### config.mk
export PLATFORM = ihp-sg13g2
export DESIGN_NAME = truth_table_sweeper_flat
export DESIGN_NICKNAME = d
export VERILOG_FILES = /design/src/rtl/truth_table_sweeper_if.sv /design/src/rtl/truth_table_sweeper.sv /design/src/flat_wrapper.sv
export SDC_FILE = /design/constraint.sdc
export NUM_CORES = 1
export LEC_CHECK = 0
export BUFFER_PORTS_ARGS = -buffer_cell sg13g2_buf_2
export CAP_MARGIN = 0
export CORE_ASPECT_RATIO = 1.2
export CORE_MARGIN = 25
export CORE_UTILIZATION = 38
export CTS_CLUSTER_DIAMETER = 80
export DETAILED_ROUTE_END_ITERATION = 16
export PLACE_DENSITY = 0.54
export REMOVE_ABC_BUFFERS = 1
export SLEW_MARGIN = 10
export SYNTH_ARGS = -nofsm -noshare
export SYNTH_HDL_FRONTEND = slang
export SYNTH_SLANG_ARGS = --single-unit
export TNS_END_PERCENT = 50
### constraint.sdc
create_clock -name clk -period 1.4 [get_ports clk]
set_input_delay 0.21 -clock clk [delete_from_list [all_inputs] [get_ports clk]]
set_output_delay 0.21 -clock clk [all_outputs]
set_load 0.1 [all_outputs]
### src/rtl/truth_table_sweeper_if.sv
// truth_table_sweeper_if: control, stimulus and result signals between a sweeper and its user
interface truth_table_sweeper_if;
    logic       start;
    logic       abort;
    logic       f_in;
    logic       a;
    logic       b;
    logic       c;
    logic       busy;
    logic       done;
    logic       pass;
    logic [7:0] table_out;
    logic [3:0] mismatch_count;
    modport master (
        output start, abort, f_in,
        input  a, b, c, busy, done, pass, table_out, mismatch_count
    );
    modport slave (
        input  start, abort, f_in,
        output a, b, c, busy, done, pass, table_out, mismatch_count
    );
endinterface

### src/rtl/truth_table_sweeper.sv
// truth_table_sweeper: drives a 3-input function through all 8 vectors, captures its
// truth table and compares it against EXPECTED.
module truth_table_sweeper #(
    parameter int         SETTLE_CYCLES = 2,
    parameter logic [7:0] EXPECTED      = 8'h00
) (
    input  logic                 clk,
    input  logic                 rst_n,
    truth_table_sweeper_if.slave bus
);
    typedef enum logic [1:0] {IDLE, SETTLE, SAMPLE, DONE} state_e;

    state_e     state_q, state_d;
    logic [2:0] idx_q, idx_d;
    logic [3:0] cnt_q, cnt_d;
    logic [2:0] abc_q, abc_d;
    logic [7:0] table_q, table_d;
    logic [3:0] mm_q, mm_d;
    logic       pass_q, pass_d;
    logic       done_q, done_d;
    logic       busy_q, busy_d;

    always_ff @(posedge clk or negedge rst_n) begin
        if (!rst_n) begin
            state_q <= IDLE;
            idx_q   <= '0;
            cnt_q   <= '0;
            abc_q   <= '0;
            table_q <= '0;
            mm_q    <= '0;
            pass_q  <= 1'b0;
            done_q  <= 1'b0;
            busy_q  <= 1'b0;
        end else begin
            state_q <= state_d;
            idx_q   <= idx_d;
            cnt_q   <= cnt_d;
            abc_q   <= abc_d;
            table_q <= table_d;
            mm_q    <= mm_d;
            pass_q  <= pass_d;
            done_q  <= done_d;
            busy_q  <= busy_d;
        end
    end

    always_comb begin
        state_d = state_q;
        idx_d   = idx_q;
        cnt_d   = cnt_q;
        abc_d   = abc_q;
        table_d = table_q;
        mm_d    = mm_q;
        pass_d  = pass_q;
        done_d  = 1'b0;
        // abort outranks the SAMPLE capture and clears all results
        if (bus.abort && (state_q == SETTLE || state_q == SAMPLE)) begin
            state_d = IDLE;
            idx_d   = '0;
            cnt_d   = '0;
            abc_d   = '0;
            table_d = '0;
            mm_d    = '0;
            pass_d  = 1'b0;
        end else begin
            case (state_q)
                IDLE: if (bus.start) begin
                    state_d = SETTLE;
                    idx_d   = '0;
                    cnt_d   = '0;
                    abc_d   = '0;
                    table_d = '0;
                    mm_d    = '0;
                    pass_d  = 1'b0;
                end
                SETTLE: begin
                    state_d = (cnt_q == 4'(SETTLE_CYCLES - 1)) ? SAMPLE : SETTLE;
                    cnt_d   = cnt_q + 4'd1;
                end
                SAMPLE: begin
                    table_d[idx_q] = bus.f_in;
                    mm_d           = mm_q + 4'(bus.f_in != EXPECTED[idx_q]);
                    if (idx_q == 3'd7) begin
                        state_d = DONE;
                        pass_d  = (mm_d == 4'd0);
                        done_d  = 1'b1;
                    end else begin
                        state_d = SETTLE;
                        idx_d   = idx_q + 3'd1;
                        abc_d   = idx_q + 3'd1;
                        cnt_d   = '0;
                    end
                end
                default: state_d = IDLE;
            endcase
        end
        busy_d = (state_d == SETTLE) || (state_d == SAMPLE);
    end

    assign {bus.a, bus.b, bus.c} = abc_q;
    assign bus.busy              = busy_q;
    assign bus.done              = done_q;
    assign bus.pass              = pass_q;
    assign bus.table_out         = table_q;
    assign bus.mismatch_count    = mm_q;
endmodule

### src/flat_wrapper.sv
// flat-port wrapper written by rule: the top's interface ports become plain ports
module truth_table_sweeper_flat 
#(
    parameter int         SETTLE_CYCLES = 2,
    parameter logic [7:0] EXPECTED      = 8'h00
)
  (clk, rst_n, bus_start, bus_abort, bus_f_in, bus_a, bus_b, bus_c, bus_busy, bus_done, bus_pass, bus_table_out, bus_mismatch_count);
  truth_table_sweeper_if bus_i ();
  input  logic clk;
  input  logic rst_n;
  input wire logic [$bits(bus_i.start)-1:0] bus_start;
  input wire logic [$bits(bus_i.abort)-1:0] bus_abort;
  input wire logic [$bits(bus_i.f_in)-1:0] bus_f_in;
  output wire logic [$bits(bus_i.a)-1:0] bus_a;
  output wire logic [$bits(bus_i.b)-1:0] bus_b;
  output wire logic [$bits(bus_i.c)-1:0] bus_c;
  output wire logic [$bits(bus_i.busy)-1:0] bus_busy;
  output wire logic [$bits(bus_i.done)-1:0] bus_done;
  output wire logic [$bits(bus_i.pass)-1:0] bus_pass;
  output wire logic [$bits(bus_i.table_out)-1:0] bus_table_out;
  output wire logic [$bits(bus_i.mismatch_count)-1:0] bus_mismatch_count;
  assign bus_i.start = bus_start;
  assign bus_i.abort = bus_abort;
  assign bus_i.f_in = bus_f_in;
  assign bus_a = bus_i.a;
  assign bus_b = bus_i.b;
  assign bus_c = bus_i.c;
  assign bus_busy = bus_i.busy;
  assign bus_done = bus_i.done;
  assign bus_pass = bus_i.pass;
  assign bus_table_out = bus_i.table_out;
  assign bus_mismatch_count = bus_i.mismatch_count;
  truth_table_sweeper #(.SETTLE_CYCLES(SETTLE_CYCLES), .EXPECTED(EXPECTED)) u_core (.clk(clk), .rst_n(rst_n), .bus(bus_i));
endmodule
==> metrics.yaml, run 1 <==
outcome:
  status: "finished, final reports clean"
cells_and_area:
  num_antenna_cells: 0
  finalNetCount: 195
  fin_cells: 188
  syn2layout_area_growth_pct: 9.65
  final_util: 0.441
  fillers: 390
  final_cell_area_sq_um: 2640
  layout-drive-gt1-share: 0.176
critical_path:
  required_ns: 1.46
  critPathMaxFanout: 7
  worstSetupPathType: "reg -> reg"
  critPathArrivalTime_ns: 1.16
  end_kind: "register"
  start_kind: "register"
global_route:
  antenna_found_initial: 0
  grt_pass1_wl_mm: 7.15
  grt_max_degree: 9
  track_usage: 0.0371
  grt_pass1_vias: 1131
  grt.overflow.total: 0
routing:
  dr.pass1.iters: 5
  routed_wl_mm: 4.34
  detail_route.wl_per_cell_microns: 23.1
  ant_nets: 0
  drt_iter0_drc: 57
  vias: 1117
  via_per_inst: 5.94
  drc: 0
clock_network:
  cts_root_buffer: "buf_4"
  path_clk_slew_ns: 0.05
  postCtsHoldBufs: 0
  insertion_delay_ns: 0.19
  clock_path_buffers: 2
  cts_buffers: 5
  cts_setup_buffers: 0
  h-tree-depth: 2
  cts_resized: 0
  cts_tree: "done"
  cts.sinks: 24
sta:
  finalSetupViolations: 0
  drv_slew: 0
  fmax_ghz: 0.904
  period_needed_ns: 1.11
  setup_slack_ns: 0.294
  worst_pin_slew_ns: 0.377
  rsz0062_at_grt: "false"
  relSlewSlack: 0.850
  post-route-period-util: 0.790
  clock_skew_ns: 0.00521
  finalSetupTns_ns: 0
  finalHoldViolations: 0
  drv_fanout: 0
synthesis:
  seq_area_frac_synth: 0.489
  yosysWarnings: 1
  netlist_instances: 155
  ys_seq_elements: 24
  synthesis.area_sq_um: 2410
  synth.distinct_cells: 27
  avgSynthCellArea_sq_um: 15.5
power:
  power.density_nw_per_um2: 664
  vdd_ir_drop_max_v: 0.00801
  cellLeakagePower_nw: 215
placed_design:
  pre_cts_slack_ns: 0.230
  hpwl_mm: 3.42
  place.gp.congestion: 0.480
  io_buffers: 22
  place_inst: 183
  placed_cell_area_sq_um: 2570
floorplan:
  initial_utilization: 0.402
  num_io_pins: 23
  core_area_sq_um: 5990
  rows: 22
  dieArea_sq_um: 16800
  dieHeight_microns: 137
  nWellTaps: 0
  die_w_microns: 123
flow_run:
  drv_cap: 0
worst_hold_path:
  hold_path_class: "in -> reg"
## area by class of cell
cell class / count / area [sq um] / area share
multi-input combinational: 106 / 994 / 0.377
sequential: 24 / 1180 / 0.446
clock buffer: 5 / 72.6 / 0.0275
timing repair buffer: 36 / 303 / 0.115
inverter: 17 / 92.5 / 0.0351
## worst paths after layout
| path | start | end | slack [ns] | cells past startpoint |
|---|---|---|---|---|
| worst max-delay path | u_core.state_q[0]$_DFF_PN0_ | u_core.bus.table_out[7]$_DFFE_PN0P_ | 0.29 | 5 |
| worst min-delay path | bus_start | u_core.bus.busy$_DFF_PN0_ | 0.22 | 3 |
| worst max register to register | u_core.state_q[0]$_DFF_PN0_ | u_core.bus.table_out[7]$_DFFE_PN0P_ | 0.29 | 5 |
| worst min register to register | u_core.bus.table_out[6]$_DFFE_PN0P_ | u_core.bus.table_out[6]$_DFFE_PN0P_ | 0.30 | 2 |
| max in group asynchronous | rst_n | u_core.bus.mismatch_count[3]$_DFFE_PN0P_ | 0.87 | 2 |
| min in group asynchronous | rst_n | u_core.bus.table_out[0]$_DFFE_PN0P_ | 0.24 | 1 |
## sequential cells by signal, indices dropped and copies added (netlist names)
name,flops
u_core.bus.table_out,8
u_core.bus.mismatch_count,4
u_core.cnt_q,4
u_core.idx_q,3
u_core.state_q,2
u_core.bus.busy,1
u_core.bus.done,1
u_core.bus.pass,1
## report_power, final
part	total, mW	switching (mW)	internal [mW]
clock	0.271	0.139	0.132
combinational	0.411	0.271	0.139
sequential	1.07	0.0457	1.02
## Yosys cell counts (all sizes together)
library cell / number / area share
nor2: 9 / 0.029
o21ai: 20 / 0.075
inv: 17 / 0.038
and4: 1 / 0.0060
dfrbpq: 24 / 0.49
and3: 1 / 0.0053
and2: 1 / 0.0038
xnor2: 2 / 0.012
buf: 8 / 0.060
a22oi: 5 / 0.023
nand3: 6 / 0.023
or2: 1 / 0.0038
a21o: 4 / 0.022
nand4: 6 / 0.027
nand2b: 4 / 0.017
nor2b: 6 / 0.023
a21oi: 14 / 0.053
nor3: 7 / 0.032
nand2: 18 / 0.054
nor4: 1 / 0.0045
## critical path: stages, from the launching register on
cell,delay (ns)
dfrbpq_1,0.23
nand2b_2,0.18
nor2_2,0.17
buf_1,0.18
a21oi_1,0.12
o21ai_1,0.11
## kinds of logic (layout without fill, tap and decap cells)
| family | count (synthesis) | in the layout | share of synthesized area |
|---|---|---|---|
| xor+xnor | 2 | 2 | 0.0121 |
| flops | 24 | 24 | 0.489 |
| buf+inv | 25 | 58 | 0.0980 |
| simple gates | 61 | 61 | 0.229 |
| compound gates | 43 | 43 | 0.173 |
## through the flow
step | power [mW] | hold WS (ns)
2_1_floorplan | 1.37 | 0.284
3_3_place_gp | 1.48 | 0.290
3_5_place_dp | 1.49 | 0.290
4_1_cts | 1.77 | 0.213
5_1_grt | 1.85 | 0.230
6_report | 1.75 | 0.223
## cells in the final DEF (no fill, tap or decap), types with 3 or more instances in the layout
cell	instances
buf_4	5
inv_1	17
dfrbpq_1	24
nand3_1	6
buf_1	13
buf_2	23
a21oi_1	14
nand2_1	18
nand2b_1	3
a22oi_1	5
a21o_1	3
nor2_1	8
nor3_1	5
nand4_1	6
nor2b_1	6
o21ai_1	20
## metal layers
metal / track usage / routed length (microns)
Metal2: 0.0965 / 2510
Metal3: 0.0564 / 1790
Metal4: 0 / 29
Metal5: 0 / 0
No activity file was read; power rests on OpenSTA's default activity.
==> run 2: changes to the inputs <==
- clock period: 1.4 -> 1.15 ns (I/O delays scaled with it)
==> run 2 against run 1 <==
Against the previous run: sequential cell count is the same; design area grew 2.8%; hold slack lost 0.041 ns; global-route usage fell by 0.10 points; clock-buffer cell count did not move; total power up 23%; first-iteration DRC count is 35% lower; critical path type unchanged; largest power group unchanged.
==> metrics.yaml, run 2 (synthesis results as in run 1) <==
routing:
  via_per_inst: 6.00  # was 5.94
  routed_wl_mm: 4.40  # was 4.34 mm
  ant_nets: 0  # unchanged
  drt_iter0_drc: 37  # was 57
  drc: 0  # unchanged
  dr.pass1.iters: 4  # was 5
  detail_route.wl_per_cell_microns: 22.2  # was 23.1 microns
  vias: 1188  # was 1117
cells_and_area:
  finalNetCount: 205  # was 195
  final_common_cell: "dfrbpq_1"  # unchanged
  final_cell_area_sq_um: 2710  # was 2640 sq um
  syn2layout_area_growth_pct: 12.7  # was 9.65%
  layout-drive-gt1-share: 0.167  # was 0.176
  num_antenna_cells: 0  # unchanged
  largest_reg_flops: 8  # unchanged
  most-common-layout-cells: "dfrbpq_1 (24), buf_2 (23), buf_1 (23), o21ai_1 (20), nand2_1 (18)"  # was dfrbpq_1 (24), buf_2 (23), o21ai_1 (20), nand2_1 (18), inv_1 (17)
global_route:
  grt_pass1_vias: 1117  # was 1131
  antenna_found_initial: 0  # unchanged
  grt_max_degree: 9  # unchanged
  grt.overflow.total: 0  # unchanged
  track_usage: 0.0361  # was 0.0371
  grt_pass1_wl_mm: 6.96  # was 7.15 mm
placed_design:
  place.gp.congestion: 0.477  # was 0.480
  pre_cts_slack_ns: 0.0940  # was 0.230 ns
  hpwl_mm: 3.40  # was 3.42 mm
  placed_cell_area_sq_um: 2590  # was 2570 sq um
  io_buffers: 22  # unchanged
power:
  power.density_nw_per_um2: 794  # was 664 nW/um^2
  cellLeakagePower_nw: 211  # was 215 nW
  vdd_ir_drop_max_v: 0.0106  # was 0.00801 V
clock_network:
  h-tree-depth: 2  # unchanged
  cts_root_buffer: "buf_4"  # unchanged
  clock_path_buffers: 2  # unchanged
  cts_buffers: 5  # unchanged
  insertion_delay_ns: 0.19  # about the same
  cts_resized: 0  # unchanged
  path_clk_slew_ns: 0.05  # about the same
  cts_tree: "done"  # unchanged
  cts.sinks: 24  # unchanged
critical_path:
  end_kind: "register"  # unchanged
  endpoint: "u_core.bus.pass$_DFFE_PN0P_"  # was u_core.bus.table_out[7]$_DFFE_PN0P_
  start_kind: "register"  # unchanged
  worstSetupPathType: "reg -> reg"  # unchanged
  rr_endpoint: "u_core.bus.pass$_DFFE_PN0P_"  # was u_core.bus.table_out[7]$_DFFE_PN0P_
  critPathLaunch: "u_core.state_q[0]$_DFF_PN0_"  # unchanged
  critPathMaxFanout: 8  # was 7
  timing.reg2reg.worst_path_depth: 6  # was 5
  critPathArrivalTime_ns: 1.11  # was 1.16 ns
  reg2reg_slack_ns: 0.10  # was 0.29 ns
  required_ns: 1.21  # was 1.46 ns
  worstReg2RegStart: "u_core.state_q[0]$_DFF_PN0_"  # unchanged
floorplan:
  rows: 22  # unchanged
  num_io_pins: 23  # unchanged
  dieHeight_microns: 137  # unchanged
  dieArea_sq_um: 16800  # unchanged
  nWellTaps: 0  # unchanged
  die_w_microns: 123  # unchanged
  initial_utilization: 0.402  # unchanged
  core_area_sq_um: 5990  # unchanged
sta:
  drv_fanout: 0  # unchanged
  fmax_ghz: 0.953  # was 0.904 GHz
  relSlewSlack: 0.908  # was 0.850
  worst_pin_slew_ns: 0.230  # was 0.377 ns
  finalSetupViolations: 0  # unchanged
  drv_slew: 0  # unchanged
  rsz0062_at_grt: "false"  # unchanged
  finalHoldViolations: 0  # unchanged
  setup_slack_ns: 0.101  # was 0.294 ns
  clock_skew_ns: 0.00476  # was 0.00521 ns
  post-route-period-util: 0.912  # was 0.790
  period_needed_ns: 1.05  # was 1.11 ns
flow_run:
  drv_cap: 0  # unchanged
outcome:
  status: "finished, final reports clean"  # unchanged
worst_hold_path:
  hold_path_class: "in -> reg"  # unchanged
-- run 2: worst min path at each step --
stage | from | end | cells after the start
floorplan | bus_abort | u_core.bus.done$_DFF_PN0_ | 1
global placement | u_core.bus.pass$_DFFE_PN0P_ | u_core.bus.pass$_DFFE_PN0P_ | 2
detailed placement | u_core.bus.table_out[1]$_DFFE_PN0P_ | u_core.bus.table_out[1]$_DFFE_PN0P_ | 2
CTS | rst_n | u_core.state_q[0]$_DFF_PN0_ | 1
global route | rst_n | u_core.state_q[0]$_DFF_PN0_ | 1
finish | bus_f_in | u_core.bus.table_out[7]$_DFFE_PN0P_ | 3
-- run 2: critical path, stage by stage (launching register included) --
cell,delay [ns]
dfrbpq_1,0.24
nand2b_2,0.19
nor2_2,0.13
buf_1,0.10
buf_1,0.07
a21oi_1,0.08
o21ai_1,0.10
-- run 2: final cells by class --
type                            count  area [sq um]
Sequential cell                    24          1180
Fill cell                         393          3280
Timing Repair Buffer               46           376
Multi-Input combinational cell    106           994
Clock buffer                        5          72.6
Inverter                           17          92.5
-- run 2: timing repair --
action                     4_1_cts  5_1_grt
setup endpoints to repair        0        7
setup buffers                    0        7
hold buffers                     0        0
-- run 2: metal layers --
metal | GRT usage | share of wire | wire, microns
Metal2 | 0.0970 | 0.57 | 2510
Metal3 | 0.0524 | 0.41 | 1820
Metal4 | 0 | 0.017 | 76
Metal5 | 0 | 0 | 0
-- run 2: power breakdown --
part           switching (mW)  internal (mW)  total (mW)
Sequential             0.0638           1.25        1.31
Clock                   0.175          0.160       0.335
Combinational           0.331          0.175       0.505
Total                   0.569           1.58        2.15
-- run 2: metrics by stage --
step,setup TNS [ns],utilization,hold WS (ns),std cells,power [mW]
2_1_floorplan,-0.184,-,0.246,147,1.67
6_report,0,0.453,0.182,198,2.15
3_5_place_dp,0,0.432,0.291,186,1.82
3_3_place_gp,0,0.432,0.291,186,1.82
5_1_grt,0,0.453,0.180,198,2.26
4_1_cts,0,0.444,0.183,191,2.16
==> run 3: changes to the inputs <==
- CAP_MARGIN: 0 -> 15
- CORE_UTILIZATION: 38 -> 45
- CTS_BUF_LIST: not set -> sg13g2_buf_8
- PLACE_DENSITY: 0.54 -> 0.63
==> run 3 against run 2 <==
Against the previous run: worst setup slack improved by 0.016 ns; register-to-register slack improved by 0.02 ns; clock-buffer cell count unchanged; die area decreased by 9.7%; core utilization increased by 9.0 points; sequential power about the same.
==> metrics.yaml, run 3 (synthesis results as in run 1) <==
sta:
  relSlewSlack: 0.912  # was 0.908
  worst_pin_slew_ns: 0.221  # was 0.230 ns
  post-route-period-util: 0.898  # was 0.912
  hold_slack_ns: 0.227  # was 0.182 ns
  fmax_ghz: 0.968  # was 0.953 GHz
  drv_slew: 0  # unchanged
  period_needed_ns: 1.03  # was 1.05 ns
  rsz0062_at_grt: "false"  # unchanged
  clock_skew_ns: 0.00295  # was 0.00476 ns
  finalSetupViolations: 0  # unchanged
  finalHoldViolations: 0  # unchanged
  drv_fanout: 0  # unchanged
  finalSetupTns_ns: 0  # unchanged
placed_design:
  hpwl_mm: 3.47  # was 3.40 mm
  placed_cell_area_sq_um: 2600  # was 2590 sq um
  io_buffers: 22  # unchanged
  place.gp.congestion: 0.490  # was 0.477
routing:
  ant_nets: 0  # unchanged
  drt_iter0_drc: 57  # was 37
  vias: 1162  # was 1188
  routed_wl_mm: 4.37  # was 4.40 mm
  wl_metal4_microns: 79  # was 76 microns
  dr.pass1.iters: 4  # unchanged
  dr_wl_metal3_mm: 1.62  # was 1.82 mm
  highest_layer: "Metal4"  # unchanged
  via_per_inst: 6.05  # was 6.00
  detail_route.wl_per_cell_microns: 22.8  # was 22.2 microns
  wl_metal2_mm: 2.67  # was 2.51 mm
  drc: 0  # unchanged
global_route:
  grt.overflow.total: 0  # unchanged
  grt_max_degree: 9  # unchanged
  grt_pass1_vias: 1102  # was 1117
  grt_pass1_wl_mm: 6.96  # about the same
  track_usage: 0.0415  # was 0.0361
  antenna_found_initial: 0  # unchanged
clock_network:
  path_clk_slew_ns: 0.03  # was 0.05 ns
  postCtsHoldBufs: 0  # unchanged
  cts_tree: "done"  # unchanged
  cts.sinks: 24  # unchanged
  h-tree-depth: 2  # unchanged
  cts_buffers: 5  # unchanged
  cts_setup_buffers: 0  # unchanged
  cts_resized: 0  # unchanged
  clock_path_buffers: 2  # unchanged
  insertion_delay_ns: 0.14  # was 0.19 ns
  cts_root_buffer: "buf_8"  # was buf_4
power:
  power.share.clock: 0.223  # was 0.156
  combinationalPowerShare: 0.218  # was 0.235
  internal_power_mw: 1.74  # was 1.58 mW
  cellLeakagePower_nw: 152  # was 211 nW
  power.density_nw_per_um2: 859  # was 794 nW/um^2
  p_switching_mw: 0.588  # was 0.569 mW
  seq_power_share: 0.559  # was 0.609
  vdd_ir_drop_max_v: 0.00626  # was 0.0106 V
  fin_total_pwr_mw: 2.33  # was 2.15 mW
  swShare: 0.252  # was 0.265
floorplan:
  initial_utilization: 0.480  # was 0.402
  rows: 20  # was 22
  nWellTaps: 0  # unchanged
  dieHeight_microns: 130  # was 137 microns
  dieArea_sq_um: 15200  # was 16800 sq um
  core_area_sq_um: 5010  # was 5990 sq um
  num_io_pins: 23  # unchanged
  die_w_microns: 117  # was 123 microns
outcome:
  status: "finished, final reports clean"  # unchanged
cells_and_area:
  layout-drive-gt1-share: 0.182  # was 0.167
  syn2layout_area_growth_pct: 12.9  # was 12.7%
  fillers: 306  # was 393
  final_common_cell: "buf_2"  # was dfrbpq_1
  most-common-layout-cells: "buf_2 (25), dfrbpq_1 (24), o21ai_1 (20), nand2_1 (18), inv_1 (17)"  # was dfrbpq_1 (24), buf_2 (23), buf_1 (23), o21ai_1 (20), nand2_1 (18)
  final_cell_area_sq_um: 2720  # was 2710 sq um
  finalNetCount: 199  # was 205
  final_util: 0.542  # was 0.453
  num_antenna_cells: 0  # unchanged
  largest_reg_flops: 8  # unchanged
worst_hold_path:
  min_from: "bus_abort"  # was bus_f_in
  hold_path_class: "in -> reg"  # unchanged
  hold_end: "u_core.bus.busy$_DFF_PN0_"  # was u_core.bus.table_out[7]$_DFFE_PN0P_
  whs_path_depth: 2  # was 3
critical_path:
  worstSetupPathType: "reg -> reg"  # unchanged
  end_kind: "register"  # unchanged
  required_ns: 1.16  # was 1.21 ns
  rr_endpoint: "u_core.bus.mismatch_count[1]$_DFFE_PN0P_"  # was u_core.bus.pass$_DFFE_PN0P_
  critPathMaxFanout: 8  # unchanged
  start_kind: "register"  # unchanged
  worstReg2RegStart: "u_core.state_q[1]$_DFF_PN0_"  # was u_core.state_q[0]$_DFF_PN0_
  reg2reg_slack_ns: 0.12  # was 0.10 ns
  timing.reg2reg.worst_path_depth: 5  # was 6
  critPathArrivalTime_ns: 1.05  # was 1.11 ns
flow_run:
  drv_cap: 0  # unchanged
[run 3: worst max-delay path by stage]
| stage | start | end | cells after the start |
|---|---|---|---|
| after detailed placement | u_core.state_q[1]$_DFF_PN0_ | u_core.bus.table_out[3]$_DFFE_PN0P_ | 5 |
| final | u_core.state_q[1]$_DFF_PN0_ | u_core.bus.mismatch_count[1]$_DFFE_PN0P_ | 5 |
| after global routing | u_core.state_q[1]$_DFF_PN0_ | u_core.bus.table_out[4]$_DFFE_PN0P_ | 5 |
| after global placement | u_core.state_q[0]$_DFF_PN0_ | u_core.cnt_q[2]$_DFFE_PN0P_ | 5 |
| after floorplan | u_core.idx_q[0]$_DFFE_PN0P_ | u_core.bus.pass$_DFFE_PN0P_ | 4 |
| after CTS | u_core.state_q[1]$_DFF_PN0_ | u_core.bus.table_out[3]$_DFFE_PN0P_ | 5 |
[run 3: power by group through the flow]
| stage | Sequential [mW] | Clock, mW | Combinational, mW |
|---|---|---|---|
| after floorplan | 1.40 | 0 | 0.267 |
| after global placement | 1.31 | 0 | 0.497 |
| after detailed placement | 1.31 | 0 | 0.506 |
| final | 1.30 | 0.520 | 0.509 |
| after global routing | 1.31 | 0.565 | 0.559 |
| after CTS | 1.30 | 0.534 | 0.509 |
[run 3: per-layer routing]
metal,vias to the layer above,global-route usage
Metal1,621,-
Metal2,528,0.115
Metal3,13,0.0576
Metal4,0,0
Metal5,-,0
[run 3: layout make-up]
type	count	area [sq um]	area share
Sequential cell	24	1180	0.433
Multi-Input combinational cell	106	994	0.366
Inverter	17	92.5	0.0341
Timing Repair Buffer	40	336	0.124
Clock buffer	5	118	0.0434
[run 3: worst max-delay path, cell delays in order, from the launching register on]
cell	delay (ns)
dfrbpq_1	0.27
nand2b_2	0.14
nor2_2	0.13
buf_1	0.15
nand4_1	0.14
o21ai_1	0.06
[run 3: stage by stage]
step | instances | setup slack, ns
finish | 192 | 0.117
global placement | 187 | 0.160
detailed placement | 187 | 0.104
CTS | 192 | 0.0825
floorplan | 147 | -0.0394
global route | 192 | 0.0170
